--- src/rtl/rf_wport_arbiter.sv ---
// rtl/rf_wport_arbiter.sv - regfile write-port arbiter between writeback and a buffered MDU result FIFO
module rf_wport_arbiter #(
  parameter int N          = 5,
  parameter int M          = 32,
  parameter int DEPTH      = 2,
  parameter int STARVE_MAX = 4
) (
  input  logic         clk,
  input  logic         rst_n,
  input  logic         wb_we,
  input  logic [N-1:0] wb_addr,
  input  logic [M-1:0] wb_data,
  input  logic         mdu_valid,
  output logic         mdu_ready,
  input  logic [N-1:0] mdu_addr,
  input  logic [M-1:0] mdu_data,
  input  logic         issue_valid,
  input  logic [N-1:0] issue_addr,
  input  logic [N-1:0] chk_a1,
  input  logic [N-1:0] chk_a2,
  output logic         chk_busy1,
  output logic         chk_busy2,
  output logic         stall_wb,
  output logic         rf_we3,
  output logic [N-1:0] rf_a3,
  output logic [M-1:0] rf_wd3
);

  localparam int NREG = 1 << N;
  localparam int AW   = $clog2(DEPTH);
  localparam int CW   = $clog2(STARVE_MAX + 1);

  logic [N-1:0]    q_addr [DEPTH];
  logic [M-1:0]    q_data [DEPTH];
  logic [AW-1:0]   rd_ptr, wr_ptr;
  logic [AW:0]     count;
  logic [CW-1:0]   cnt;
  logic [NREG-1:0] pending, pending_nxt;

  logic         empty, full, push, pop, force_mdu;
  logic         head_grant, wb_grant;
  logic [N-1:0] head_addr;
  logic [M-1:0] head_data;

  assign empty     = (count == '0);
  assign full      = (count == (AW+1)'(DEPTH));
  assign mdu_ready = !full;
  assign push      = mdu_valid && !full;
  assign pop       = head_grant;
  assign head_addr = q_addr[rd_ptr];
  assign head_data = q_data[rd_ptr];
  assign force_mdu = !empty && (cnt >= CW'(STARVE_MAX));

  always_comb begin
    head_grant = 1'b0;
    wb_grant   = 1'b0;
    stall_wb   = 1'b0;
    if (force_mdu) begin
      head_grant = 1'b1;
      stall_wb   = wb_we;
    end else if (wb_we) begin
      wb_grant = 1'b1;
    end else if (!empty) begin
      head_grant = 1'b1;
    end
  end

  always_comb begin
    rf_a3  = '0;
    rf_wd3 = '0;
    if (head_grant) begin
      rf_a3  = head_addr;
      rf_wd3 = head_data;
    end else if (wb_grant) begin
      rf_a3  = wb_addr;
      rf_wd3 = wb_data;
    end
  end

  // Writes to r0 still consume the grant; they just never reach the regfile.
  assign rf_we3 = (head_grant || wb_grant) && (rf_a3 != '0);

  always_ff @(posedge clk) begin
    if (push) begin
      q_addr[wr_ptr] <= mdu_addr;
      q_data[wr_ptr] <= mdu_data;
    end
  end

  always_ff @(posedge clk or negedge rst_n) begin
    if (!rst_n) begin
      rd_ptr <= '0;
      wr_ptr <= '0;
      count  <= '0;
    end else begin
      if (push) wr_ptr <= wr_ptr + AW'(1);
      if (pop)  rd_ptr <= rd_ptr + AW'(1);
      unique case ({push, pop})
        2'b10:   count <= count + (AW+1)'(1);
        2'b01:   count <= count - (AW+1)'(1);
        default: count <= count;
      endcase
    end
  end

  always_ff @(posedge clk or negedge rst_n) begin
    if (!rst_n) begin
      cnt <= '0;
    end else if (empty || head_grant) begin
      cnt <= '0;
    end else if (cnt < CW'(STARVE_MAX)) begin
      cnt <= cnt + CW'(1);
    end
  end

  // Set after clear so a same-cycle reissue to the retiring register stays pending.
  always_comb begin
    pending_nxt = pending;
    if (head_grant) pending_nxt[head_addr] = 1'b0;
    if (issue_valid && (issue_addr != '0)) pending_nxt[issue_addr] = 1'b1;
    pending_nxt[0] = 1'b0;
  end

  always_ff @(posedge clk or negedge rst_n) begin
    if (!rst_n) pending <= '0;
    else        pending <= pending_nxt;
  end

  assign chk_busy1 = pending[chk_a1] && !(head_grant && (head_addr == chk_a1));
  assign chk_busy2 = pending[chk_a2] && !(head_grant && (head_addr == chk_a2));

endmodule

--- config.mk ---
export PLATFORM = asap7
export DESIGN_NAME = rf_wport_arbiter
export DESIGN_NICKNAME = d
export VERILOG_FILES = /design/src/rtl/rf_wport_arbiter.sv
export SDC_FILE = /design/constraint.sdc
export NUM_CORES = 1
export LEC_CHECK = 0
export ABC_AREA = 1
export BUFFER_PORTS_ARGS = -buffer_cell BUFx2_ASAP7_75t_R
export CORE_ASPECT_RATIO = 1.75
export CORE_MARGIN = 1
export CORE_UTILIZATION = 40
export CORNER = WC
export CTS_BUF_LIST = BUFx4_ASAP7_75t_R BUFx8_ASAP7_75t_R
export DETAILED_ROUTE_END_ITERATION = 12
export HOLD_SLACK_MARGIN = 8.0
export PLACE_DENSITY = 0.71
export SLEW_MARGIN = 10
export SYNTH_ARGS = -nofsm -noshare
export SYNTH_HDL_FRONTEND = slang
export SYNTH_SLANG_ARGS = --single-unit
--- constraint.sdc ---
# times in ps, capacitances in fF
create_clock -name clk -period 620 [get_ports clk]
set_input_delay 124 -clock clk [delete_from_list [all_inputs] [get_ports clk]]
set_output_delay 124 -clock clk [all_outputs]
set_load 0.5 [all_outputs]
# Yosys cells after proc, flatten, opt, wreduce, memory -nomap -nowiden
# Memory sizes are Yosys's and may differ from the RTL's.
# Cells that the tools add are included.
[word_totals]
regBits = 38
romBits = 0
latch_bits = 0
n_memories = 2
elab_cells = 74
ram_bits = 74
[mem_list]
columns = ["name", "depth", "word_bits", "read_ports", "rd_ports_with_merged_regs", "wr", "line", "rtl"]
rows = [
  ["q_data", 2, 32, 1, 0, 1, "34", "logic [M-1:0] q_data [DEPTH];"],
  ["q_addr", 2, 5, 1, 0, 1, "33", "logic [N-1:0] q_addr [DEPTH];"],
]
[op_classes]
magnitude_cmp = 8
shift = 0
eq_ne = 5
reduce_logical = 21
muxes = 25
add_sub_neg = 5
n_mul = 0
div_mod_pow = 0
n_bitwise = 3
[op_table]
columns = ["operator", "count"]
rows = [
  ["32-bit 2-to-1 mux", 4],
  ["32-bit AND", 1],
  ["32-bit inverter", 1],
  ["32-bit OR", 1],
  ["5-bit by 6-bit less-than comparator with 1-bit output, second input constant", 4],
  ["1-bit 2-to-1 mux", 12],
  ["1-bit binary-select mux with 5-bit select", 2],
  ["1-bit demux with 5-bit select", 2],
  ["5-bit == test", 2],
  ["5-bit by 1-bit >= comparator with 1-bit output, second input constant", 2],
  ["1-bit logical AND", 10],
  ["5-bit 2-to-1 mux", 2],
  ["5-bit nonzero test", 2],
  ["3-bit 2-to-1 mux", 2],
  ["2-bit == test, second input constant", 2],
  ["1-bit logical NOT", 4],
  ["2-bit case mux with 2 select lines", 1],
  ["2-bit nonzero test", 2],
  ["3-bit by 1-bit adder with 3-bit output, second input constant", 1],
  ["3-bit >= comparator, second input constant", 1],
  ["3-bit less-than comparator, second input constant", 1],
  ["1-bit adder, second input constant", 2],
  ["2-bit by 1-bit adder with 2-bit output, second input constant", 1],
  ["2-bit by 1-bit == test with 1-bit output, second input constant", 1],
  ["3 further kinds", 4],
]

# Logic depth before layout (Yosys ltp)
# Gate-level depths: netlist of run 1.
# An unclocked memory read counts as a cell.
[depth]
ltp_word = 10
depth_mapped = 10
mapped_depth_nobuf = 9

# Worst setup path before layout of run 1
# Ideal clock, no wire load.
[synth_path]
kind = "register -> output"
start = "register count[0]"
end = "output port rf_wd3[22]"
path_stages_with_launch = 8
required_ps = 496.0
setup_slack_ps = 118.9
arrival_time_ps = 377.1
path_cell_list = "DFFASRHQNx1 NAND2x1 INVx1 OAI21x1 INVx1 BUFx2 AO32x1 BUFx2"
[synth_via]
elab_chain_len = 6
word_cells_on_any_way = 9
cone_classes = "6 x mux; 3 x reduce/logical"
[synth_lines]
columns = ["element", "line", "rtl"]
rows = [
  ["from (decl)", "36", "logic [AW:0] count;"],
  ["from (signal assigned)", "99", "2'b10: count <= count + (AW+1)'(1);"],
  ["from (signal assigned)", "100", "2'b01: count <= count - (AW+1)'(1);"],
  ["from (signal assigned)", "101", "default: count <= count;"],
  ["2-bit logical NOT *", "45", "assign empty = (count == '0);"],
  ["1-bit logical NOT", "--", ""],
  ["1-bit logical AND", "52", "assign force_mdu = !empty && (cnt >= CW'(STARVE_MAX));"],
  ["1-bit 2-to-1 mux", "58", "if (force_mdu) begin"],
  ["32-bit 2-to-1 mux", "74", "end else if (wb_grant) begin"],
  ["32-bit 2-to-1 mux *", "71", "if (head_grant) begin"],
  ["to (decl)", "26", "output logic [M-1:0] rf_wd3"],
]
# Mark *: on every way between the ends. The rest lies on a longest branch, timed or not.

# Worst setup path after layout of run 1
[layout_path]
start = "register rd_ptr"
end = "output port chk_busy2"
[layout_via]
elab_chain_len = 5
[layout_lines]
columns = ["element", "line", "rtl"]
rows = [
  ["from (decl)", "35", "logic [AW-1:0] rd_ptr, wr_ptr;"],
  ["from (signal assigned)", "97", "if (pop) rd_ptr <= rd_ptr + AW'(1);"],
  ["memory read 2 x 5 bit", "--", ""],
  ["5-bit == test", "130", "assign chk_busy2 = pending[chk_a2] && !(head_grant && (head_addr == chk_a2));"],
  ["1-bit logical AND", "130", ""],
  ["1-bit logical NOT", "130", ""],
  ["1-bit logical AND", "130", ""],
  ["to (decl)", "22", "output logic chk_busy2,"],
]
# No other way between the ends.

==> results of run 1 <==
-- state kept, by name, indices dropped and copies added (netlist names) --
name,count
cnt,3
pending,31
wr_ptr,1
q_addr,10
count,2
rd_ptr,1
q_data,64
-- final cells by class --
cell class / count / share of cell area (%)
multi-input cells: 535 / 46.88
flip-flops and latches: 112 / 30.96
repair buffers: 180 / 11.97
well taps: 154 / 3.864
inverters: 73 / 3.036
tie cells: 38 / 1.430
clock buffers: 11 / 1.029
clock inverters: 5 / 0.8280
-- cells in the mapped netlist (all sizes together), types with 4 or more instances --
cell type / instances / area [um^2]
OR3: 15 / 1.341
NOR2: 71 / 6.269
NAND3: 4 / 0.6415
BUF: 78 / 6.371
DFFHQN: 74 / 21.58
DFFASRHQN: 38 / 14.41
AO21: 48 / 4.199
XOR2: 9 / 1.443
OAI22: 9 / 1.312
NAND2: 151 / 13.68
AND2: 16 / 1.400
AOI211: 4 / 0.6998
OAI21: 72 / 8.398
AO32: 32 / 3.732
AOI21: 21 / 2.449
OA21: 62 / 6.328
INV: 73 / 3.441
AND3: 16 / 1.400
-- critical path, cell delays in order, from the launching register on --
cell	delay (ps)
DFFASRHQNx1	114
BUFx3	47
INVx8	22
NAND2x2	21
NAND2x2	28
XOR2x2	49
NAND3x1	27
NOR2x1	24
AOI21x1	24
BUFx3	29
-- power breakdown --
group / internal, W / leakage, nW / switching, W / total [W]
clock network: 0.0000322 / 30.2 / 0.0000609 / 0.0000931
registers: 0.000307 / 336 / 0.0000672 / 0.000375
logic: 0.000249 / 742 / 0.000271 / 0.000520
total: 0.000588 / 1110 / 0.000399 / 0.000988
-- metal layers --
layer / vias to the layer above / track usage (%) / wire (um)
M7: - / 0 / 0
M4: 99 / 2.693 / 169
M6: 0 / 0 / 0
M1: 2877 / - / -
M2: 3974 / 16.52 / 729
M3: 370 / 21.36 / 1336
M5: 2 / 3.327 / 111
-- logic make-up after synthesis --
logic type,count (synthesis),share of synthesized area [%]
compound gates,251,27.60
other cells,1,0.04383
xor+xnor,9,1.446
simple gates,275,25.03
buf+inv,151,9.832
flops,112,36.06
-- layout by cell type, fill, tap and decap left out, types with 2 or more instances in the layout --
master         n
AND3x1        16
BUFx2        164
NAND2x1      139
BUFx4         12
AND2x2        15
NAND3x1        4
OA21x2        62
BUFx5          2
BUFx6f         3
DFFASRHQNx1   38
AOI22x1        2
NOR2x1        66
DFFHQNx1      74
AOI21x1       21
BUFx3          7
OAI22x1        9
TIEHIx1       38
INVx6          2
OAI21x1       72
AO32x1        32
AO21x1        48
INVx2         10
AOI211x1       4
OR3x2          2
XOR2x2         9
OR3x1         13
NOR2x2         5
INVx1         59
NAND2x2       12
INVx3          3
-- worst paths after layout --
check	startpoint	end	slack, ps	cells after the start
min	rst_n	pending[20]	45	1
min in group clk	mdu_data[30]	q_data[0][30]	48	2
min reg2reg	pending[23]	pending[23]	90	1
max	rd_ptr	chk_busy2	6	9
max reg2reg	count[1]	q_data[0][29]	118	8
max in group asynchronous	rst_n	pending[24]	430	2
-- stage by stage --
stage / power, W / area [um^2]
after global placement: 0.0008670 / 111.5
final: 0.0009880 / 116.2
after global routing: 0.001027 / 116.2
after floorplan: 0.0008122 / 101.4
after detailed placement: 0.0008715 / 111.5
after CTS: 0.0009841 / 115.4
-- what timing repair did --
action,in CTS,in global routing
gates resized for setup,16,10
cloned,1,0
endpoints found under the setup margin,31,36
pin swaps,4,4
setup buffers,14,6
==> impl_metrics.json, run 1 <==
{
  "status": "completed",
  "drive_above_1_share_pct": 33.23,
  "setup_viol": 0,
  "grt_pass1_wl_um": 3622,
  "gp_congestion": 0.5472,
  "max_freq_mhz": 1628,
  "dpl.hpwl_um": 1803,
  "worstPathMaxFanout": 9,
  "rows": 77,
  "tns_ps": 0,
  "area_growth_pct": 16.45,
  "wl_per_cell_um": 2.118,
  "place_ws_ps": 60.15,
  "end_kind": "output pin",
  "fin_util_pct": 47.05,
  "regArea_um2": 35.98,
  "worstSetupPathType": "reg -> out",
  "synthFlopType": "DFFHQNx1",
  "avgViaCountPerCell": 6.608,
  "grt_util_all_layers_pct": 9.123,
  "first_global_vias": 7129,
  "fin_ws_ps": 5.573,
  "fill_cells": 1343,
  "arrival_ps": 490,
  "synth-seq-area-share_pct": 36.06,
  "drc_errors": 0,
  "p_leak_nw": 1108,
  "grt_overflow": 0,
  "cts-root-buf": "BUFx4",
  "die_h_um": 22.90,
  "rsz0062_at_grt": "true",
  "portBuffers": 135,
  "nets": 1043,
  "antennaDiodeCount": 0,
  "start_util_pct": 40.41,
  "grt_max_degree": 52,
  "async_flop_share_pct": 33.93,
  "drv_slew": 0,
  "power.density_nw_per_um2": 8502,
  "hp-class": "in -> async",
  "postRouteWirelength_um": 2347,
  "synth_cell_types": 33,
  "cts_tree": "built",
  "syn_area_um2": 99.80,
  "htreeDepth": 3,
  "numCtsBuffers": 9,
  "postRouteAntennaNets": 0,
  "fin_cells": 1108,
  "max_cap_violations": 0,
  "drtPass1Iterations": 4,
  "syn_area_per_cell_um2": 0.1249,
  "dpl.cell_count": 1071,
  "peakVddDrop_uv": 2185,
  "hold_viol": 0,
  "postCtsHoldBufs": 0,
  "ys_seq_elements": 112,
  "routed-via-count": 7322,
  "core_um2": 247.0,
  "die_area_um2": 319.2,
  "clock-sinks": 112,
  "io_pins": 136,
  "yosys_warnings": 1,
  "fin_skew_ps": 9.949,
  "clkTransAtPathRegs_ps": 51,
  "cts_max_path_buffers": 2,
  "fin_crit_ps": 614.4,
  "worstPathRequired_ps": 496,
  "tightest_slew_ps": 204.3,
  "multi_input_area_um2": 54.49,
  "holdWs_ps": 45.46,
  "clk_latency_ps": 104,
  "drtIter0Drc": 84,
  "die_w_um": 13.94,
  "syn_inst": 799,
  "period_share_pct": 99.10,
  "maxSlewHeadroom_pct": 36.16,
  "startpoint_type": "register"
}
(Power assumes the default switching activity.)
==> inputs of run 2 (changes only) <==
--- a/config.mk
+++ b/config.mk
@@ -14,7 +14,7 @@
 export CTS_BUF_LIST = BUFx4_ASAP7_75t_R BUFx8_ASAP7_75t_R
 export DETAILED_ROUTE_END_ITERATION = 12
 export HOLD_SLACK_MARGIN = 8.0
-export PLACE_DENSITY = 0.71
+export PLACE_DENSITY = 0.73
 export SLEW_MARGIN = 10
 export SYNTH_ARGS = -nofsm -noshare
 export SYNTH_HDL_FRONTEND = slang
==> constraint.sdc (replaced) <==
# times in ps, capacitances in fF
create_clock -name clk -period 529 [get_ports clk]
set_input_delay 105.8 -clock clk [delete_from_list [all_inputs] [get_ports clk]]
set_output_delay 105.8 -clock clk [all_outputs]
set_load 0.5 [all_outputs]
==> run 2 against run 1 <==
Against the previous run: the run now ends with negative setup slack unresolved; critical path depth is the same; via count shrank 1.1%; final area grew 0.10%; worst hold slack lost 14 ps; die area is the same; non-clock buffer count grew 4; wire length shrank 1.3%; first-iteration DRC count grew 29%; largest power group unchanged; flip-flop and latch count is the same; critical endpoint unchanged; global-route usage shrank 0.18 points.
==> impl_metrics.json, run 2 (synthesis gave the netlist of run 1 again) <==
{
  "status": "finished, violations left",
  "violations": "negative setup slack",
  "first_global_vias": 7100,
  "core_um2": 247.0,
  "grt_overflow": 0,
  "grt_pass1_wl_um": 3575,
  "setup_viol": 40,
  "fill_cells": 1340,
  "busiest_layer": "M3",
  "htreeDepth": 3,
  "worstPathRequired_ps": 423,
  "drtIter0Drc": 108,
  "clk_latency_ps": 100,
  "cp_slowest_cell": "DFFASRHQNx1",
  "postCtsHoldBufs": 0,
  "postRouteAntennaNets": 0,
  "grt_util_all_layers_pct": 8.947,
  "clkTransAtPathRegs_ps": 45,
  "die_h_um": 22.90,
  "crit_top_cell": "NOR2x2",
  "max_freq_mhz": 1689,
  "slowest_delay_ps": 116,
  "fin_ws_ps": -62.96,
  "power.density_nw_per_um2": 9887,
  "dpl.cell_count": 1078,
  "postRouteWirelength_um": 2317,
  "reg_top3": "q_data (64), pending (31), q_addr (10)",
  "design_area_um2": 116.3,
  "rows": 77,
  "arrival_ps": 486,
  "period_share_pct": 111.9,
  "hp-class": "in -> async",
  "wl_per_cell_um": 2.086,
  "avgViaCountPerCell": 6.517,
  "tightest_slew_ps": 215.4,
  "place_ws_ps": 15.55,
  "fin_total_pwr_w": 0.001150,
  "clock-sinks": 112,
  "globalRoutem2Util_pct": 16.26,
  "crit_family": "flip-flops",
  "largest_register_ffs": 64,
  "worstPathMaxFanout": 9,
  "worstSetupPathType": "reg -> out",
  "maxSlewHeadroom_pct": 32.68,
  "rsz0062_at_grt": "true",
  "cp_cell_sequence": "BUFx6f > INVx8 > NOR2x2 > NOR2x2 > XOR2x2 > NAND3x1 > NOR2x1 > AOI21x1 > BUFx3",
  "gr-usage-m4_pct": 2.418,
  "io_pins": 136,
  "end_kind": "output pin",
  "crit_buf_inv": 3,
  "portBuffers": 135,
  "top_register": "q_data",
  "drc_errors": 0,
  "fin_crit_ps": 592.0,
  "cts_tree": "built",
  "die_area_um2": 319.2,
  "cts_max_path_buffers": 2,
  "gr-usage-m3_pct": 20.70,
  "drive_above_1_share_pct": 33.54,
  "fin_util_pct": 47.10,
  "dpl.hpwl_um": 1821,
  "max_cap_violations": 0,
  "drtPass1Iterations": 4,
  "grt_max_degree": 41,
  "cts-root-buf": "BUFx4",
  "numCtsBuffers": 9,
  "fin_cells": 1111,
  "area_growth_pct": 16.57,
  "drv_slew": 0,
  "mostFrequentLayoutCell": "NAND2x1",
  "placed_area_um2": 112.2,
  "hold_viol": 0,
  "peakVddDrop_uv": 2381,
  "antennaDiodeCount": 0,
  "start_util_pct": 40.41,
  "fin_skew_ps": 8.527,
  "p_leak_nw": 1124,
  "routed-via-count": 7240,
  "final_cell_mix": "140 x NAND2x1, 135 x BUFx2, 74 x DFFHQNx1, 72 x OAI21x1, 66 x NOR2x1",
  "nets": 1047,
  "multi_input_area_um2": 54.44,
  "die_w_um": 13.94,
  "regArea_um2": 35.98,
  "startpoint_type": "register",
  "gp_congestion": 0.5472
}
run 2: cell count changes in the layout (fill, tap and decap cells not counted), moves of 2 or more:
cell | previous run | this run
BUFx4f | 0 | 2
BUFx2 | 164 | 135
INVx6 | 2 | 0
INVx3 | 3 | 5
BUFx3 | 7 | 35
BUFx5 | 2 | 4
BUFx6f | 3 | 8
run 2: timing repair:
action,CTS,global route
cloned,2,1
gates resized for setup,43,19
setup buffers,13,4
setup endpoints to repair,40,41
pin swaps,10,10
run 2: metal layers:
layer | vias to the layer above | wire length [um] | share of wire [%]
M4 | 97 | 157 | 6.8
M3 | 357 | 1309 | 56
M5 | 2 | 113 | 4.9
M2 | 3900 | 735 | 32
M7 | - | 0 | 0
M6 | 0 | 0 | 0
M1 | 2884 | - | -
run 2: worst paths after layout:
path	startpoint	to	slack, ps	depth (start not counted)
min in group clk	mdu_data[2]	q_data[1][2]	37	2
worst min register to register	pending[19]	pending[19]	93	1
worst min-delay path	rst_n	pending[12]	32	1
max in group asynchronous	rst_n	pending[14]	360	2
worst max register to register	rd_ptr	pending[21]	49	11
worst max-delay path	rd_ptr	chk_busy2	-63	9
run 2: per-stage QoR:
step | hold WS [ps] | TNS (ps)
floorplan | 77.55 | 0
global placement | 94.10 | 0
detailed placement | 95.43 | 0
CTS | 30.25 | -1722
global route | 25.49 | -2419
finish | 31.88 | -1467
run 2: cell type report:
| cell class | count | share of cell area (%) |
|---|---|---|
| Inverter | 73 | 3.058 |
| Multi-Input combinational cell | 535 | 46.80 |
| Clock buffer | 11 | 0.9650 |
| Timing Repair Buffer | 184 | 12.70 |
| Sequential cell | 112 | 30.93 |
| Tie cell | 38 | 1.429 |
| Tap cell | 154 | 3.860 |
| Clock inverter | 4 | 0.2632 |
run 2: power breakdown:
part / internal [W] / switching (W)
Combinational: 0.000297 / 0.000319
Sequential: 0.000360 / 0.0000785
Clock: 0.0000320 / 0.0000624
==> inputs of run 3 (changes only) <==
--- a/config.mk
+++ b/config.mk
@@ -7,6 +7,8 @@
 export LEC_CHECK = 0
 export ABC_AREA = 1
 export BUFFER_PORTS_ARGS = -buffer_cell BUFx2_ASAP7_75t_R
+export CELL_PAD_IN_SITES_DETAIL_PLACEMENT = 0
+export CELL_PAD_IN_SITES_GLOBAL_PLACEMENT = 1
 export CORE_ASPECT_RATIO = 1.75
 export CORE_MARGIN = 1
 export CORE_UTILIZATION = 40
@@ -14,7 +16,7 @@
 export CTS_BUF_LIST = BUFx4_ASAP7_75t_R BUFx8_ASAP7_75t_R
 export DETAILED_ROUTE_END_ITERATION = 12
 export HOLD_SLACK_MARGIN = 8.0
-export PLACE_DENSITY = 0.73
+export PLACE_DENSITY = 0.87
 export SLEW_MARGIN = 10
 export SYNTH_ARGS = -nofsm -noshare
 export SYNTH_HDL_FRONTEND = slang
==> run 3 against run 2 <==
Against the previous run: the run still ends with negative setup slack unresolved; clock skew increased by 0.65 ps; cell count increased by 0.45%; first-iteration DRC count decreased by 51%; combinational power increased by 3%; clock power increased by 12%; global-route usage increased by 0.11 points; worst hold slack got worse by 11 ps; setup slack got worse by 8.8 ps; wire length increased by 1.5%; sequential share of layout area decreased by 0.50 points; die area unchanged.
==> impl_metrics.json, run 3 (synthesis gave the netlist of run 1 again) <==
{
  "status": "finished, violations left",
  "violations": "negative setup slack",
  "drtPass1Iterations": 4,
  "fin_crit_ps": 600.8,
  "htreeDepth": 3,
  "drc_errors": 0,
  "top_register": "q_data",
  "portBuffers": 135,
  "largest_register_ffs": 64,
  "postCtsHoldBufs": 0,
  "postRouteWirelength_um": 2352,
  "multi_input_area_um2": 54.50,
  "cts_tree": "built",
  "clock-sinks": 112,
  "arrival_ps": 495,
  "cts_max_path_buffers": 2,
  "tightest_slew_ps": 185.9,
  "grt_overflow": 0,
  "clk_latency_ps": 105,
  "routed-wl-m3_um": 1372,
  "nets": 1051,
  "fin_cells": 1116,
  "regArea_um2": 35.98,
  "core_um2": 247.0,
  "worstSetupPathType": "reg -> out",
  "grt_max_degree": 49,
  "hp-class": "in -> async",
  "rsz0062_at_grt": "true",
  "antennaDiodeCount": 0,
  "place_ws_ps": 9.492,
  "area_growth_pct": 18.47,
  "routed-via-count": 7272,
  "drv_slew": 0,
  "die_area_um2": 319.2,
  "drtIter0Drc": 53,
  "fin_util_pct": 47.87,
  "max_freq_mhz": 1664,
  "drive_above_1_share_pct": 33.99,
  "worstPathRequired_ps": 423,
  "final_cell_mix": "140 x NAND2x1, 123 x BUFx2, 74 x DFFHQNx1, 72 x OAI21x1, 65 x NOR2x1",
  "hold_viol": 0,
  "wl_m2_um": 719,
  "first_global_vias": 7119,
  "grt_util_all_layers_pct": 9.062,
  "grt_pass1_wl_um": 3591,
  "avgViaCountPerCell": 6.516,
  "tns_ps": -1754,
  "dpl.hpwl_um": 1819,
  "max_cap_violations": 0,
  "gp_congestion": 0.5421,
  "postRouteAntennaNets": 0,
  "wl_per_cell_um": 2.108,
  "numCtsBuffers": 9,
  "die_h_um": 22.90,
  "cts-root-buf": "BUFx4",
  "fin_skew_ps": 9.175,
  "maxSlewHeadroom_pct": 41.90,
  "startpoint_type": "register",
  "die_w_um": 13.94,
  "period_share_pct": 113.6,
  "wl_m4_um": 151,
  "power.density_nw_per_um2": 9958,
  "setup_viol": 40,
  "fill_cells": 1292,
  "p_leak_nw": 1155,
  "mostFrequentLayoutCell": "NAND2x1",
  "fin_ws_ps": -71.81,
  "reg_top3": "q_data (64), pending (31), q_addr (10)",
  "start_util_pct": 40.41,
  "peakVddDrop_uv": 2650,
  "io_pins": 136,
  "dpl.cell_count": 1076,
  "end_kind": "output pin",
  "clkTransAtPathRegs_ps": 54,
  "fin_total_pwr_w": 0.001177,
  "rows": 77,
  "worstPathMaxFanout": 6
}
[run 3: critical path, cell delays in order, from the launching register on]
cell	delay [ps]
DFFASRHQNx1	115
BUFx6f	50
NOR2x1	38
NOR2x2	36
XOR2x2	49
NAND3x1	21
NOR2x1	29
AOI21x1	21
BUFx3	27
[run 3: final timing paths]
| kind | from | end | slack [ps] | cells past startpoint |
|---|---|---|---|---|
| worst min-delay path | rst_n | cnt[2] | 20 | 1 |
| worst max register to register | rd_ptr | pending[10] | 37 | 10 |
| max in group asynchronous | rst_n | pending[9] | 373 | 2 |
| min in group clk | mdu_data[10] | q_data[1][10] | 29 | 2 |
| worst max-delay path | rd_ptr | chk_busy2 | -72 | 8 |
| worst min register to register | pending[4] | pending[4] | 95 | 1 |
[run 3: final cells by class]
type / count / share of cell area [%]
flip-flops and latches: 112 / 30.44
multi-input cells: 535 / 46.10
tie cells: 38 / 1.406
clock inverters: 7 / 1.147
well taps: 154 / 3.798
repair inverters: 2 / 0.1233
inverters: 73 / 3.009
repair buffers: 186 / 13.21
clock buffers: 9 / 0.7769
[run 3: layer usage]
layer	share of wire (%)	GRT usage (%)	up-vias
M1	-	-	2893
M2	31	15.75	3937
M5	4.6	3.353	2
M6	0	0	0
M4	6.4	2.668	95
M7	0	0	-
M3	58	21.70	345
[run 3: through the flow]
step | hold WS, ps | area (um^2)
6_report | 20.43 | 118.2
5_1_grt | 13.42 | 118.2
4_1_cts | 17.05 | 118.0
3_5_place_dp | 94.14 | 112.0
3_3_place_gp | 94.57 | 112.0
2_1_floorplan | 77.55 | 101.4
[run 3: where the power goes]
group | switching, W | leakage [nW] | internal (W) | total [W]
clock network | 0.0000734 | 28.9 | 0.0000325 | 0.000106
logic | 0.000325 | 790 | 0.000308 | 0.000634
registers | 0.0000770 | 336 | 0.000360 | 0.000438
total | 0.000475 | 1150 | 0.000701 | 0.00118
[run 3: what timing repair did]
action / 4_1_cts / 5_1_grt
pin swaps: 21 / 27
setup buffers: 17 / 2
gates cloned: 5 / 2
gates resized for setup: 86 / 7
setup endpoints to repair: 40 / 41
